**config.mk**
```make
export PLATFORM = asap7
export DESIGN_NAME = fpu_rr_arbiter
export DESIGN_NICKNAME = d
export VERILOG_FILES = /design/src/rtl/fpu_rr_arbiter.sv
export SDC_FILE = /design/constraint.sdc
export NUM_CORES = 1
export LEC_CHECK = 0
export ABC_AREA = 1
export BUFFER_PORTS_ARGS = -buffer_cell BUFx4_ASAP7_75t_R
export CORE_ASPECT_RATIO = 1.2
export CORE_MARGIN = 1
export CORE_UTILIZATION = 54
export CORNER = WC
export DETAILED_ROUTE_END_ITERATION = 10
export PLACE_DENSITY_LB_ADDON = 0.25
export SLEW_MARGIN = 10
export SYNTH_ARGS = -nofsm -noshare
export SYNTH_HDL_FRONTEND = slang
export SYNTH_SLANG_ARGS = --single-unit
```
**constraint.sdc**
```tcl
# times in ps, capacitances in fF
create_clock -name clk -period 872 [get_ports clk]
set_clock_uncertainty 5 [all_clocks]
set_input_delay 87.2 -clock clk [delete_from_list [all_inputs] [get_ports clk]]
set_output_delay 87.2 -clock clk [all_outputs]
set_load 2 [all_outputs]
```
**src/rtl/fpu_rr_arbiter.sv**
```systemverilog
// rtl/fpu_rr_arbiter.sv - round-robin arbiter sharing one fixed-latency FP32 unit
// Grants one requester per cycle, registers its operands onto the FPU and routes results back by tag.
module fpu_rr_arbiter #(
  parameter int NUM_REQ = 4,
  parameter int FPU_LAT = 3,
  parameter int OPW     = 2
) (
  input  logic                   clk,
  input  logic                   rst_n,
  input  logic [NUM_REQ-1:0]     req_valid,
  input  logic [NUM_REQ*OPW-1:0] req_op,
  input  logic [NUM_REQ*32-1:0]  req_a,
  input  logic [NUM_REQ*32-1:0]  req_b,
  output logic [NUM_REQ-1:0]     req_ready,
  output logic                   fpu_valid,
  output logic [OPW-1:0]         fpu_op,
  output logic [31:0]            fpu_a,
  output logic [31:0]            fpu_b,
  input  logic [31:0]            fpu_result,
  output logic [NUM_REQ-1:0]     rsp_valid,
  output logic [31:0]            rsp_data,
  output logic                   busy
);

  localparam int TW = (NUM_REQ > 1) ? $clog2(NUM_REQ) : 1;

  logic [TW-1:0]      ptr_q, ptr_d;
  logic [TW-1:0]      grant_idx;
  logic [NUM_REQ-1:0] grant;
  logic               hs;

  logic               fpu_valid_q;
  logic [OPW-1:0]     fpu_op_q;
  logic [31:0]        fpu_a_q, fpu_b_q;
  logic [TW-1:0]      issue_tag_q;

  logic [FPU_LAT-1:0] stg_vld_q;
  logic [TW-1:0]      stg_tag_q [FPU_LAT];

  logic [NUM_REQ-1:0] rsp_valid_q;
  logic [31:0]        rsp_data_q;

  // Scan from the pointer upward with modulo wrap; first valid requester wins.
  always_comb begin
    logic [TW:0]   sum;
    logic [TW-1:0] idx;
    logic          found;
    grant     = '0;
    grant_idx = '0;
    found     = 1'b0;
    sum       = '0;
    idx       = '0;
    for (int k = 0; k < NUM_REQ; k++) begin
      sum = {1'b0, ptr_q} + (TW+1)'(k);
      if (sum >= (TW+1)'(NUM_REQ)) sum = sum - (TW+1)'(NUM_REQ);
      idx = sum[TW-1:0];
      if (!found && req_valid[idx]) begin
        found      = 1'b1;
        grant[idx] = 1'b1;
        grant_idx  = idx;
      end
    end
  end

  assign req_ready = rst_n ? grant : '0;
  assign hs        = |req_ready;
  assign ptr_d     = (grant_idx == TW'(NUM_REQ-1)) ? '0 : grant_idx + 1'b1;

  always_ff @(posedge clk) begin
    if (!rst_n) begin
      ptr_q       <= '0;
      fpu_valid_q <= 1'b0;
      fpu_op_q    <= '0;
      fpu_a_q     <= '0;
      fpu_b_q     <= '0;
      issue_tag_q <= '0;
      stg_vld_q   <= '0;
      for (int i = 0; i < FPU_LAT; i++) stg_tag_q[i] <= '0;
      rsp_valid_q <= '0;
      rsp_data_q  <= '0;
    end else begin
      fpu_valid_q <= hs;
      if (hs) begin
        fpu_op_q    <= req_op[grant_idx*OPW +: OPW];
        fpu_a_q     <= req_a[grant_idx*32 +: 32];
        fpu_b_q     <= req_b[grant_idx*32 +: 32];
        issue_tag_q <= grant_idx;
        ptr_q       <= ptr_d;
      end
      // Owner tags travel alongside the FPU pipeline so the result lands on the right requester.
      stg_vld_q[0] <= fpu_valid_q;
      stg_tag_q[0] <= issue_tag_q;
      for (int i = 1; i < FPU_LAT; i++) begin
        stg_vld_q[i] <= stg_vld_q[i-1];
        stg_tag_q[i] <= stg_tag_q[i-1];
      end
      rsp_valid_q <= '0;
      if (stg_vld_q[FPU_LAT-1]) begin
        rsp_valid_q <= {{(NUM_REQ-1){1'b0}}, 1'b1} << stg_tag_q[FPU_LAT-1];
        rsp_data_q  <= fpu_result;
      end
    end
  end

  assign fpu_valid = fpu_valid_q;
  assign fpu_op    = fpu_op_q;
  assign fpu_a     = fpu_a_q;
  assign fpu_b     = fpu_b_q;
  assign rsp_valid = rsp_valid_q;
  assign rsp_data  = rsp_data_q;
  assign busy      = fpu_valid_q | (|stg_vld_q);

endmodule

```
==> qor.yml, run 1 <==
ctsLongestPathBuffers: 2
criticalPathCategory: "flip-flop to primary output"
tritoncts: "built"
final-hold-violation-count: 0
initial_core_utilization: 0.549
post-route-period-util: 0.946
first_pass_iters: 4
drc_violations_left: 0
dp_hpwl_mm: 3.15
port_buffers: 409
grt_usage: 0.133
timing.critical_path.slowest_cell_delay_ps: 122
design.final.nets: 2099
insertion_delay_ps: 124
fp.coreArea_um2: 300
postSynthCellCount: 1459
whs_endpoint: "rsp_data[31]"
grt_start_max_net_pins: 70
hold_path_class: "primary input to flip-flop"
yosys_warnings: 2
critical-path-slowest-cell: "DFFHQNx2_ASAP7_75t_R"
cts_made_buffers: 17
post_synth_main_area_contributors: "DFFHQNx1_ASAP7_75t_R, AOI211x1_ASAP7_75t_R, INVx1_ASAP7_75t_R, AOI21x1_ASAP7_75t_R, OAI21x1_ASAP7_75t_R"
crit_path_cell_trace: "BUFx2 -> NAND2x1 -> AOI21x1 -> NOR2x2 -> INVx2 -> NOR2x1 -> AOI21x1 -> INVx6 -> NAND2x2 -> NAND3x1 -> INVx1 -> BUFx4"
worstHoldStart: "fpu_result[31]"
area_delta_synth_final_pct: 28.3
setup.worst_path.start: "ptr_q[0]"
critPathBufInv: 5
cts_htree_levels: 4
postSynthRegisterBits: 116
per_instance_average_area_after_synthesis_um2: 0.113
post-synth-top-area-cell: "DFFHQNx1_ASAP7_75t_R"
num_rows: 70
clkTransAtPathRegs_ps: 23
critPathArrivalTime_ps: 733
maximum_fanout_encountered_on_the_critical_timing_path: 25
worstRegToRegCells: 14
routed_wire_length_on_m3_mm: 1.98
wl_m2_mm: 1.45
most_repeated_library_cell_on_the_critical_path: "AOI21x1_ASAP7_75t_R"
setup_repair_after_global_routing_missed_its_margin: "false"
dr_total_vias: 13200
via_count_of_the_first_global_routing_pass: 12800
fin_tns_setup_ps: 0
cts.sinks: 116
gp_congestion: 0.567
grt_pass1_wl_mm: 6.60
dieArea_um2: 379
worst-r2r-setup-slack_ps: 90
critical_path_required_ps: 780
yosysTopAreaCellShare: 0.205
worst_slew_margin: 0.149
drt-initial-drc-count: 225
yosysSeqAreaShare: 0.205
final_layout_size_suffix_gt1_frac: 0.348
routedWlPerCell_um: 2.13
endpoint_kind: "primary output"
wl_m4_um: 472
num_antenna_cells: 0
clock_tree.root_cell: "BUFx4_ASAP7_75t_R"
hold-path-cell-count: 3
number_of_endpoints_failing_setup_at_the_final_stage: 0
cts_hold_buf: 0
routed_wirelength_mm: 4.16
timing.max_cap.violations: 0
crit_path_start_kind: "flip-flop"
antenna_violating_nets_left: 0
netlist_area_um2: 165
worst-slew-pin-transition_ps: 272
yosys.cell_types.count: 24
crit_family: "buffers and inverters"
period_needed_ps: 825
max_freq_ghz: 1.21
viasPerCell: 6.79
outcome: "finished clean"
die_width_um: 17.9
io-pin-count: 410
chipHeight_um: 21.1
synth_nets: 1761
reg2reg_from: "ptr_q[0]"
worstReg2RegEnd: "fpu_a[7]"
grt_overflow_total: 0
final_max_slew_viol_count: 0
-- cells in the mapped netlist, drive strengths merged --
master	instances
INV	392
NOR2	166
AOI21	144
OAI21	144
AOI211	132
BUF	127
DFFHQN	116
NAND2	87
AO31	67
OA21	66
AND4	4
NAND3	4
AND2	3
OR3	2
XOR2	2
AO21	1
NOR3	1
XNOR2	1
-- sequential cells by signal, summed over array words and instances (netlist names) --
register / cells
fpu_b: 32
rsp_valid: 4
stg_tag_q: 6
ptr_q: 2
stg_vld_q: 3
rsp_data: 32
fpu_a: 32
fpu_op: 2
fpu_valid: 1
issue_tag_q: 2
-- stage by stage --
| step | utilization | instances | setup WS, ps | instance area (µm²) | hold WS [ps] |
|---|---|---|---|---|---|
| 2_1_floorplan | - | 1459 | 207 | 165 | 66.7 |
| 3_3_place_gp | 0.681 | 1912 | 81.0 | 204 | 67.4 |
| 3_5_place_dp | 0.681 | 1912 | 71.5 | 204 | 67.2 |
| 4_1_cts | 0.702 | 1944 | 6.18 | 211 | 24.4 |
| 5_1_grt | 0.704 | 1950 | 17.1 | 211 | 19.9 |
| 6_report | 0.704 | 1950 | 47.2 | 211 | 29.5 |
-- repair_timing --
action | in CTS | in global routing
setup buffers | 0 | 5
setup endpoints to repair | 1 | 2
resized for setup | 2 | 1
-- worst reg2reg max path, stage delays in order (launching register included) --
cell and delay, ps:
DFFHQNx2_ASAP7_75t_R 122, BUFx2_ASAP7_75t_R 54, NAND2x1_ASAP7_75t_R 29, AOI21x1_ASAP7_75t_R 31, NOR2x2_ASAP7_75t_R 41, INVx2_ASAP7_75t_R 23, NOR2x1_ASAP7_75t_R 48, AOI21x1_ASAP7_75t_R 56
INVx6_ASAP7_75t_R 61, BUFx6f_ASAP7_75t_R 95, AOI21x1_ASAP7_75t_R 113, OAI21x1_ASAP7_75t_R 35, NAND2x1_ASAP7_75t_R 22, NOR2x1_ASAP7_75t_R 18, NOR2x1_ASAP7_75t_R 19
-- cells in the final DEF (no fill, tap or decap), drive strengths merged, types with 66 or more instances in the layout --
cell,netlist,layout
AO31,67,67
AOI21,144,144
AOI211,132,132
BUF,127,469
DFFHQN,116,116
INV,392,400
NAND2,87,87
NOR2,166,166
OA21,66,66
OAI21,144,144
-- kinds of logic (layout without fill, tap and decap cells) --
kind of cell / Yosys count / in the layout / synth area share
buffers and inverters: 519 / 870 / 0.165
XOR/XNOR: 3 / 3 / 0.00292
AO/OA/AOI/OAI: 554 / 554 / 0.480
flip-flops: 116 / 116 / 0.205
AND/OR/NAND/NOR: 267 / 267 / 0.146
-- layout make-up --
| class | count | area [µm²] |
|---|---|---|
| Multi-Input combinational cell | 824 | 104 |
| Fill cell | 1580 | 88.8 |
| Timing Repair Buffer | 446 | 46.1 |
| Sequential cell | 116 | 33.9 |
| Inverter | 392 | 17.3 |
| Clock buffer | 23 | 5.06 |
| Tap cell | 140 | 4.08 |
| Clock inverter | 9 | 1.11 |
-- how the worst max path moves through the flow --
stage | to | slack, ps | depth (start not counted)
6_report | req_ready[2] | 47 | 12
3_3_place_gp | ptr_q[0] | 81 | 13
3_5_place_dp | fpu_b[18] | 72 | 13
5_1_grt | req_ready[2] | 17 | 11
2_1_floorplan | req_ready[2] | 207 | 13
4_1_cts | req_ready[3] | 6 | 12
-- metal layers --
layer / up-vias / global-route usage / part of all wire
M7: - / 0 / 0
M6: 0 / 0 / 0
M5: 0 / 0.0542 / 0.062
M1: 5313 / - / -
M3: 871 / 0.257 / 0.48
M4: 254 / 0.0507 / 0.11
M2: 6803 / 0.293 / 0.35
Power of run 1 is not shown: default switching activity piles up to over one toggle a cycle in this logic, so the estimate is an artifact.
==> inputs of run 2 (changes only) <==
CORE_MARGIN = unset   (was 1)
CTS_CLUSTER_DIAMETER = 5   (was unset)
GPL_TIMING_DRIVEN = 0   (was unset)
==> qor.yml, run 2 (synthesized netlist as in run 1, its figures left out) <==
routedWlPerCell_um: 2.21  # was 2.13 µm
instances_no_fill: 2040  # was 1,950
max_freq_ghz: 1.20  # was 1.21 GHz
grt_overflow_total: 0  # unchanged
fp.coreArea_um2: 300  # unchanged
via_count_of_the_first_global_routing_pass: 13400  # was 12,800
routed_wire_length_on_m3_mm: 2.14  # was 1.98 mm
hold_path_class: "primary input to flip-flop"  # unchanged
grt_pass1_wl_mm: 6.97  # was 6.60 mm
ctsLongestPathBuffers: 2  # unchanged
cts_hold_buf: 0  # unchanged
dieArea_um2: 379  # unchanged
setup_repair_after_global_routing_missed_its_margin: "false"  # unchanged
crit_path_start_kind: "flip-flop"  # unchanged
top_signal_layer_used: "M5"  # unchanged
wl_m4_um: 532  # was 472 µm
fin_tns_setup_ps: 0  # unchanged
die_width_um: 17.9  # unchanged
antenna_violating_nets_left: 0  # unchanged
period_needed_ps: 834  # was 825 ps
dp_hpwl_mm: 3.71  # was 3.15 mm
chipHeight_um: 21.1  # unchanged
dr_total_vias: 13700  # was 13,200
cts.sinks: 116  # unchanged
tritoncts: "built"  # unchanged
insertion_delay_ps: 125  # was 124 ps
final_layout_size_suffix_gt1_frac: 0.377  # was 0.348
grt_start_max_net_pins: 20  # was 70
maximum_fanout_encountered_on_the_critical_timing_path: 10  # was 25
final_max_slew_viol_count: 0  # unchanged
final-hold-violation-count: 0  # unchanged
final_common_cell: "BUFx4_ASAP7_75t_R"  # unchanged
cts_htree_levels: 4  # unchanged
wl_m2_mm: 1.55  # was 1.45 mm
dpl.cell_count: 2008  # was 1,912
grt_usage: 0.144  # was 0.133
cts_made_buffers: 17  # unchanged
clock_tree.root_cell: "BUFx4_ASAP7_75t_R"  # unchanged
outcome: "finished clean"  # unchanged
first_pass_iters: 4  # unchanged
io-pin-count: 410  # unchanged
endpoint_kind: "primary output"  # unchanged
most_frequent_cells_in_the_layout: "BUFx4_ASAP7_75t_R, INVx1_ASAP7_75t_R, NOR2x1_ASAP7_75t_R"  # unchanged
gp_congestion: 0.582  # was 0.567
viasPerCell: 6.70  # was 6.79
critical_path_required_ps: 780  # about the same
final_core_utilization: 0.726  # was 0.704
num_rows: 70  # unchanged
drc_violations_left: 0  # unchanged
worst-slew-pin-transition_ps: 169  # was 272 ps
drt-initial-drc-count: 167  # was 225
port_buffers: 409  # unchanged
initial_core_utilization: 0.549  # unchanged
routed_wirelength_mm: 4.51  # was 4.16 mm
criticalPathCategory: "flip-flop to primary output"  # unchanged
timing.max_cap.violations: 0  # unchanged
design.final.nets: 2189  # was 2,099
number_of_endpoints_failing_setup_at_the_final_stage: 0  # unchanged
area_delta_synth_final_pct: 32.3  # was 28.3%
post-route-period-util: 0.957  # was 0.946
clkTransAtPathRegs_ps: 24  # was 23 ps
worst_slew_margin: 0.473  # was 0.149
num_antenna_cells: 0  # unchanged
critPathArrivalTime_ps: 742  # was 733 ps
==> run 2: cell types whose count changed in the layout (fill, tap and decap cells not counted), moves of 3 or more <==
cell                before  now
BUFx6f_ASAP7_75t_R      12    3
INVx5_ASAP7_75t_R        4    1
BUFx10_ASAP7_75t_R      20   17
BUFx2_ASAP7_75t_R        9   99
BUFx3_ASAP7_75t_R        4   22
BUFx4f_ASAP7_75t_R       0    6
BUFx5_ASAP7_75t_R       11    0
BUFx24_ASAP7_75t_R       2    5
==> run 2: layer usage <==
layer,up-vias,global-route usage
M1,5493,-
M3,863,0.284
M7,-,0
M2,7061,0.309
M5,0,0.0567
M6,0,0
M4,257,0.0517
==> run 2: path summary, 6_finish.rpt <==
kind / startpoint / to / slack, ps / cells after the start
worst max-delay path: ptr_q[0] / req_ready[3] / 38 / 13
worst min-delay path: fpu_result[28] / rsp_data[28] / 25 / 3
worst max register to register: ptr_q[0] / fpu_b[4] / 95 / 16
worst min register to register: stg_tag_q[0][3] / stg_tag_q[0][5] / 62 / 1
==> run 2: through the flow <==
step	worst slack [ps]	area (µm²)	hold slack (ps)
finish	37.6	218	24.8
global route	5.92	218	15.6
CTS	22.4	218	22.7
detailed placement	76.7	211	67.3
global placement	82.0	211	67.0
floorplan	207	165	66.7
==> run 2: repair_timing <==
action / 4_1_cts / 5_1_grt
resized for setup: 2 / 3
setup buffers: 1 / 0
cloned: 0 / 0
pin swaps: 1 / 0
setup endpoints to repair: 3 / 2
==> run 2: cell type report <==
cell class	count	area, µm²
clock inverters	6	1.30
flip-flops and latches	116	33.8
repair buffers	410	41.8
clock buffers	26	6.02
inverters	392	17.2
multi-input cells	824	104
fillers	1605	82.1
plain buffers	126	9.94
well taps	140	4.08
==> run 2: critical path, cell delays in order, from the launching register on <==
cell and delay, ps:
DFFHQNx1_ASAP7_75t_R 80, BUFx6f_ASAP7_75t_R 37, BUFx4f_ASAP7_75t_R 44, AND2x2_ASAP7_75t_R 40, NOR2x1_ASAP7_75t_R 20, NAND2x1_ASAP7_75t_R 53, AOI21x1_ASAP7_75t_R 46, NAND2x2_ASAP7_75t_R 27
NOR2x1_ASAP7_75t_R 26, NOR2x2_ASAP7_75t_R 50, BUFx6f_ASAP7_75t_R 55, BUFx4f_ASAP7_75t_R 54, NOR2x1_ASAP7_75t_R 28, BUFx4_ASAP7_75t_R 46
Power of run 2 is left out for the same reason.
==> inputs of run 3 (changes only) <==
ABC_AREA = unset   (was 1)
CORE_UTILIZATION = 49   (was 54)
==> qor.yml, run 3 <==
outcome: "finished clean"  # unchanged
whs_ps: 31.0  # was 24.8 ps
post_synth_main_area_contributors: "DFFHQNx1_ASAP7_75t_R, OA211x2_ASAP7_75t_R, AO221x1_ASAP7_75t_R, BUFx2_ASAP7_75t_R, OA21x2_ASAP7_75t_R"  # was DFFHQNx1_ASAP7_75t_R, AOI211x1_ASAP7_75t_R, INVx1_ASAP7_75t_R, AOI21x1_ASAP7_75t_R, OAI21x1_ASAP7_75t_R
tritoncts: "built"  # unchanged
most_repeated_library_cell_on_the_critical_path: "BUFx3_ASAP7_75t_R"  # was NOR2x1_ASAP7_75t_R
worst_slew_margin: 0.501  # was 0.473
final_max_slew_viol_count: 0  # unchanged
io-pin-count: 410  # unchanged
netlist_area_um2: 108  # was 165 µm²
num_antenna_cells: 0  # unchanged
asyncSetResetFlopFracSynth: 0  # unchanged
yosys_warnings: 2  # unchanged
routed_wire_length_on_m3_mm: 1.58  # was 2.14 mm
yosys.cell_types.count: 28  # was 24
criticalPathCategory: "flip-flop to primary output"  # unchanged
cts_made_buffers: 17  # unchanged
fp.coreArea_um2: 215  # was 300 µm²
gp_congestion: 0.576  # was 0.582
dp_hpwl_mm: 2.89  # was 3.71 mm
post-route-period-util: 0.777  # was 0.957
ctsLongestPathBuffers: 2  # unchanged
endpoint_kind: "primary output"  # unchanged
timing.critical_path.slowest_cell_delay_ps: 84  # was 80 ps
synthFlopType: "DFFHQNx1_ASAP7_75t_R"  # unchanged
routedWlPerCell_um: 2.50  # was 2.21 µm
synth_top_cells_by_count: "OA211x2_ASAP7_75t_R, DFFHQNx1_ASAP7_75t_R, INVx1_ASAP7_75t_R"  # was INVx1_ASAP7_75t_R, NOR2x1_ASAP7_75t_R, AOI21x1_ASAP7_75t_R, OAI21x1_ASAP7_75t_R, AOI211x1_ASAP7_75t_R
crit_path_cell_trace: "BUFx6f -> AOI221x1 -> BUFx3 -> BUFx3 -> OA21x2 -> AND3x1 -> BUFx4"  # was BUFx6f -> BUFx4f -> AND2x2 -> NOR2x1 -> NAND2x1 -> AOI21x1 -> NAND2x2 -> NOR2x1 -> NOR2x2 -> BUFx6f -> BUFx4f -> NOR2x1 -> BUFx4
fin_tns_setup_ps: 0  # unchanged
wl_m2_mm: 1.09  # was 1.55 mm
hold_path_class: "primary input to flip-flop"  # unchanged
power.leakage_nw: 2340
timing.max_cap.violations: 0  # unchanged
yosysTopAreaCellShare: 0.314  # was 0.205
setup_repair_after_global_routing_missed_its_margin: "false"  # unchanged
chipHeight_um: 18.2  # was 21.1 µm
ctsResizeCount: 0  # was 2
synth_nets: 1187  # was 1,761
period_needed_ps: 678  # was 834 ps
yosysSeqAreaShare: 0.314  # was 0.205
num_rows: 59  # was 70
globalRoute.busiestLayer: "M2"  # unchanged
drc_violations_left: 0  # unchanged
die_width_um: 15.5  # was 17.9 µm
design.final.nets: 1613  # was 2,189
grt_start_max_net_pins: 17  # was 20
grt_overflow_total: 0  # unchanged
cts.sinks: 116  # unchanged
first_pass_iters: 4  # unchanged
postSynthCellCount: 885  # was 1,459
viasPerCell: 7.57  # was 6.70
clock_tree.root_cell: "BUFx4_ASAP7_75t_R"  # unchanged
routed_wirelength_mm: 3.60  # was 4.51 mm
final_common_cell: "BUFx4_ASAP7_75t_R"  # unchanged
worst-slew-pin-transition_ps: 160  # was 169 ps
final_layout_size_suffix_gt1_frac: 0.698  # was 0.377
number_of_endpoints_failing_setup_at_the_final_stage: 0  # unchanged
wl_m4_um: 537  # was 532 µm
area_delta_synth_final_pct: 47.6  # was 32.3%
vdd_drop_max_mv: 1.17
dieArea_um2: 284  # was 379 µm²
clkTransAtPathRegs_ps: 22  # was 24 ps
critPathArrivalTime_ps: 586  # was 742 ps
post-synth-top-area-cell: "DFFHQNx1_ASAP7_75t_R"  # unchanged
grt_usage: 0.149  # was 0.144
port_buffers: 407  # was 409
antenna_violating_nets_left: 0  # unchanged
via_count_of_the_first_global_routing_pass: 10200  # was 13,400
critical-path-slowest-cell: "DFFHQNx1_ASAP7_75t_R"  # unchanged
cts_hold_buf: 0  # unchanged
gr-usage-m2: 0.293  # was 0.309
synth_most_common_cell: "OA211x2_ASAP7_75t_R"  # was INVx1_ASAP7_75t_R
post_cts.repair.setup_buffers: 0  # was 1
dr_total_vias: 10900  # was 13,700
critical_path_required_ps: 780  # about the same
drt-initial-drc-count: 398  # was 167
crit_path_start_kind: "flip-flop"  # unchanged
final-hold-violation-count: 0  # unchanged
grt_pass1_wl_mm: 5.34  # was 6.97 mm
maximum_fanout_encountered_on_the_critical_timing_path: 10  # unchanged
grtUsagem4: 0.0717  # was 0.0517
cell_area_power_density_nw_per_um2: 3230
max_freq_ghz: 1.48  # was 1.20 GHz
cts_htree_levels: 4  # unchanged
most_frequent_cells_in_the_layout: "BUFx4_ASAP7_75t_R, OA211x2_ASAP7_75t_R, DFFHQNx1_ASAP7_75t_R"  # was BUFx4_ASAP7_75t_R, INVx1_ASAP7_75t_R, NOR2x1_ASAP7_75t_R
insertion_delay_ps: 122  # was 125 ps
initial_core_utilization: 0.501  # was 0.549
per_instance_average_area_after_synthesis_um2: 0.122  # was 0.113 µm²
postSynthRegisterBits: 116  # unchanged
m3_usage: 0.272  # was 0.284
run 3: changes by cell type in the layout (fill, tap and decap cells not counted), sizes merged, moves of 35 or more:
cell	delta
OA211	+233
AOI21	-142
AO21	+72
INV	-270
AO31	-67
OR2	+35
NAND2	-84
AOI211	-131
OAI21	-142
AO221	+67
NOR2	-157
run 3: cell type report:
class                   instances  area [µm²]
well taps                     118        3.44
flip-flops and latches        116        33.8
clock inverters                12        1.87
multi-input cells             513        57.3
repair buffers                407        41.5
fillers                      1127        56.0
inverters                     116        5.12
plain buffers                 140        11.6
clock buffers                  20        4.45
run 3: routing by layer:
metal,up-vias,part of all wire
M1,4105,-
M2,5538,0.30
M3,980,0.44
M4,297,0.15
M5,0,0.11
M6,0,0
M7,-,0
run 3: final timing paths:
kind / start / to / slack (ps) / depth (start not counted)
max: ptr_q[1] / req_ready[3] / 194 / 7
min: rst_n / ptr_q[1] / 31 / 3
max reg2reg: ptr_q[0] / fpu_a[14] / 393 / 7
min reg2reg: stg_tag_q[0][2] / stg_tag_q[0][4] / 60 / 1
run 3: critical path: cells and delay by family, from the launching register on:
family,cells,cell delay [ps]
and+or+nand+nor,1,38
buffers and inverters,4,211
DFF,1,84
AOI/OAI and AO/OA,2,127
run 3: cell families (layout without fill, tap and decap cells):
kind of cell,after synthesis,count (layout),synth area share
flops,116,116,0.314
buf+inv,256,695,0.155
compound gates,450,450,0.477
simple gates,63,63,0.0538
run 3: power breakdown:
group	switching (mW)	internal [mW]	leakage (nW)
sequential	0.00472	0.151	318
clock	0.0629	0.0922	116
combinational	0.0849	0.117	1900
run 3: metrics by stage:
step	cell area, µm²	setup slack (ps)	utilization	power [mW]	instances
2_1_floorplan	108	430	-	0.289	885
3_3_place_gp	153	302	0.710	0.360	1410
3_5_place_dp	153	301	0.710	0.362	1410
4_1_cts	159	193	0.740	0.515	1442
5_1_grt	159	173	0.740	0.528	1442
6_report	159	194	0.740	0.515	1442
Note: power is estimated with default switching activity, not from simulation.
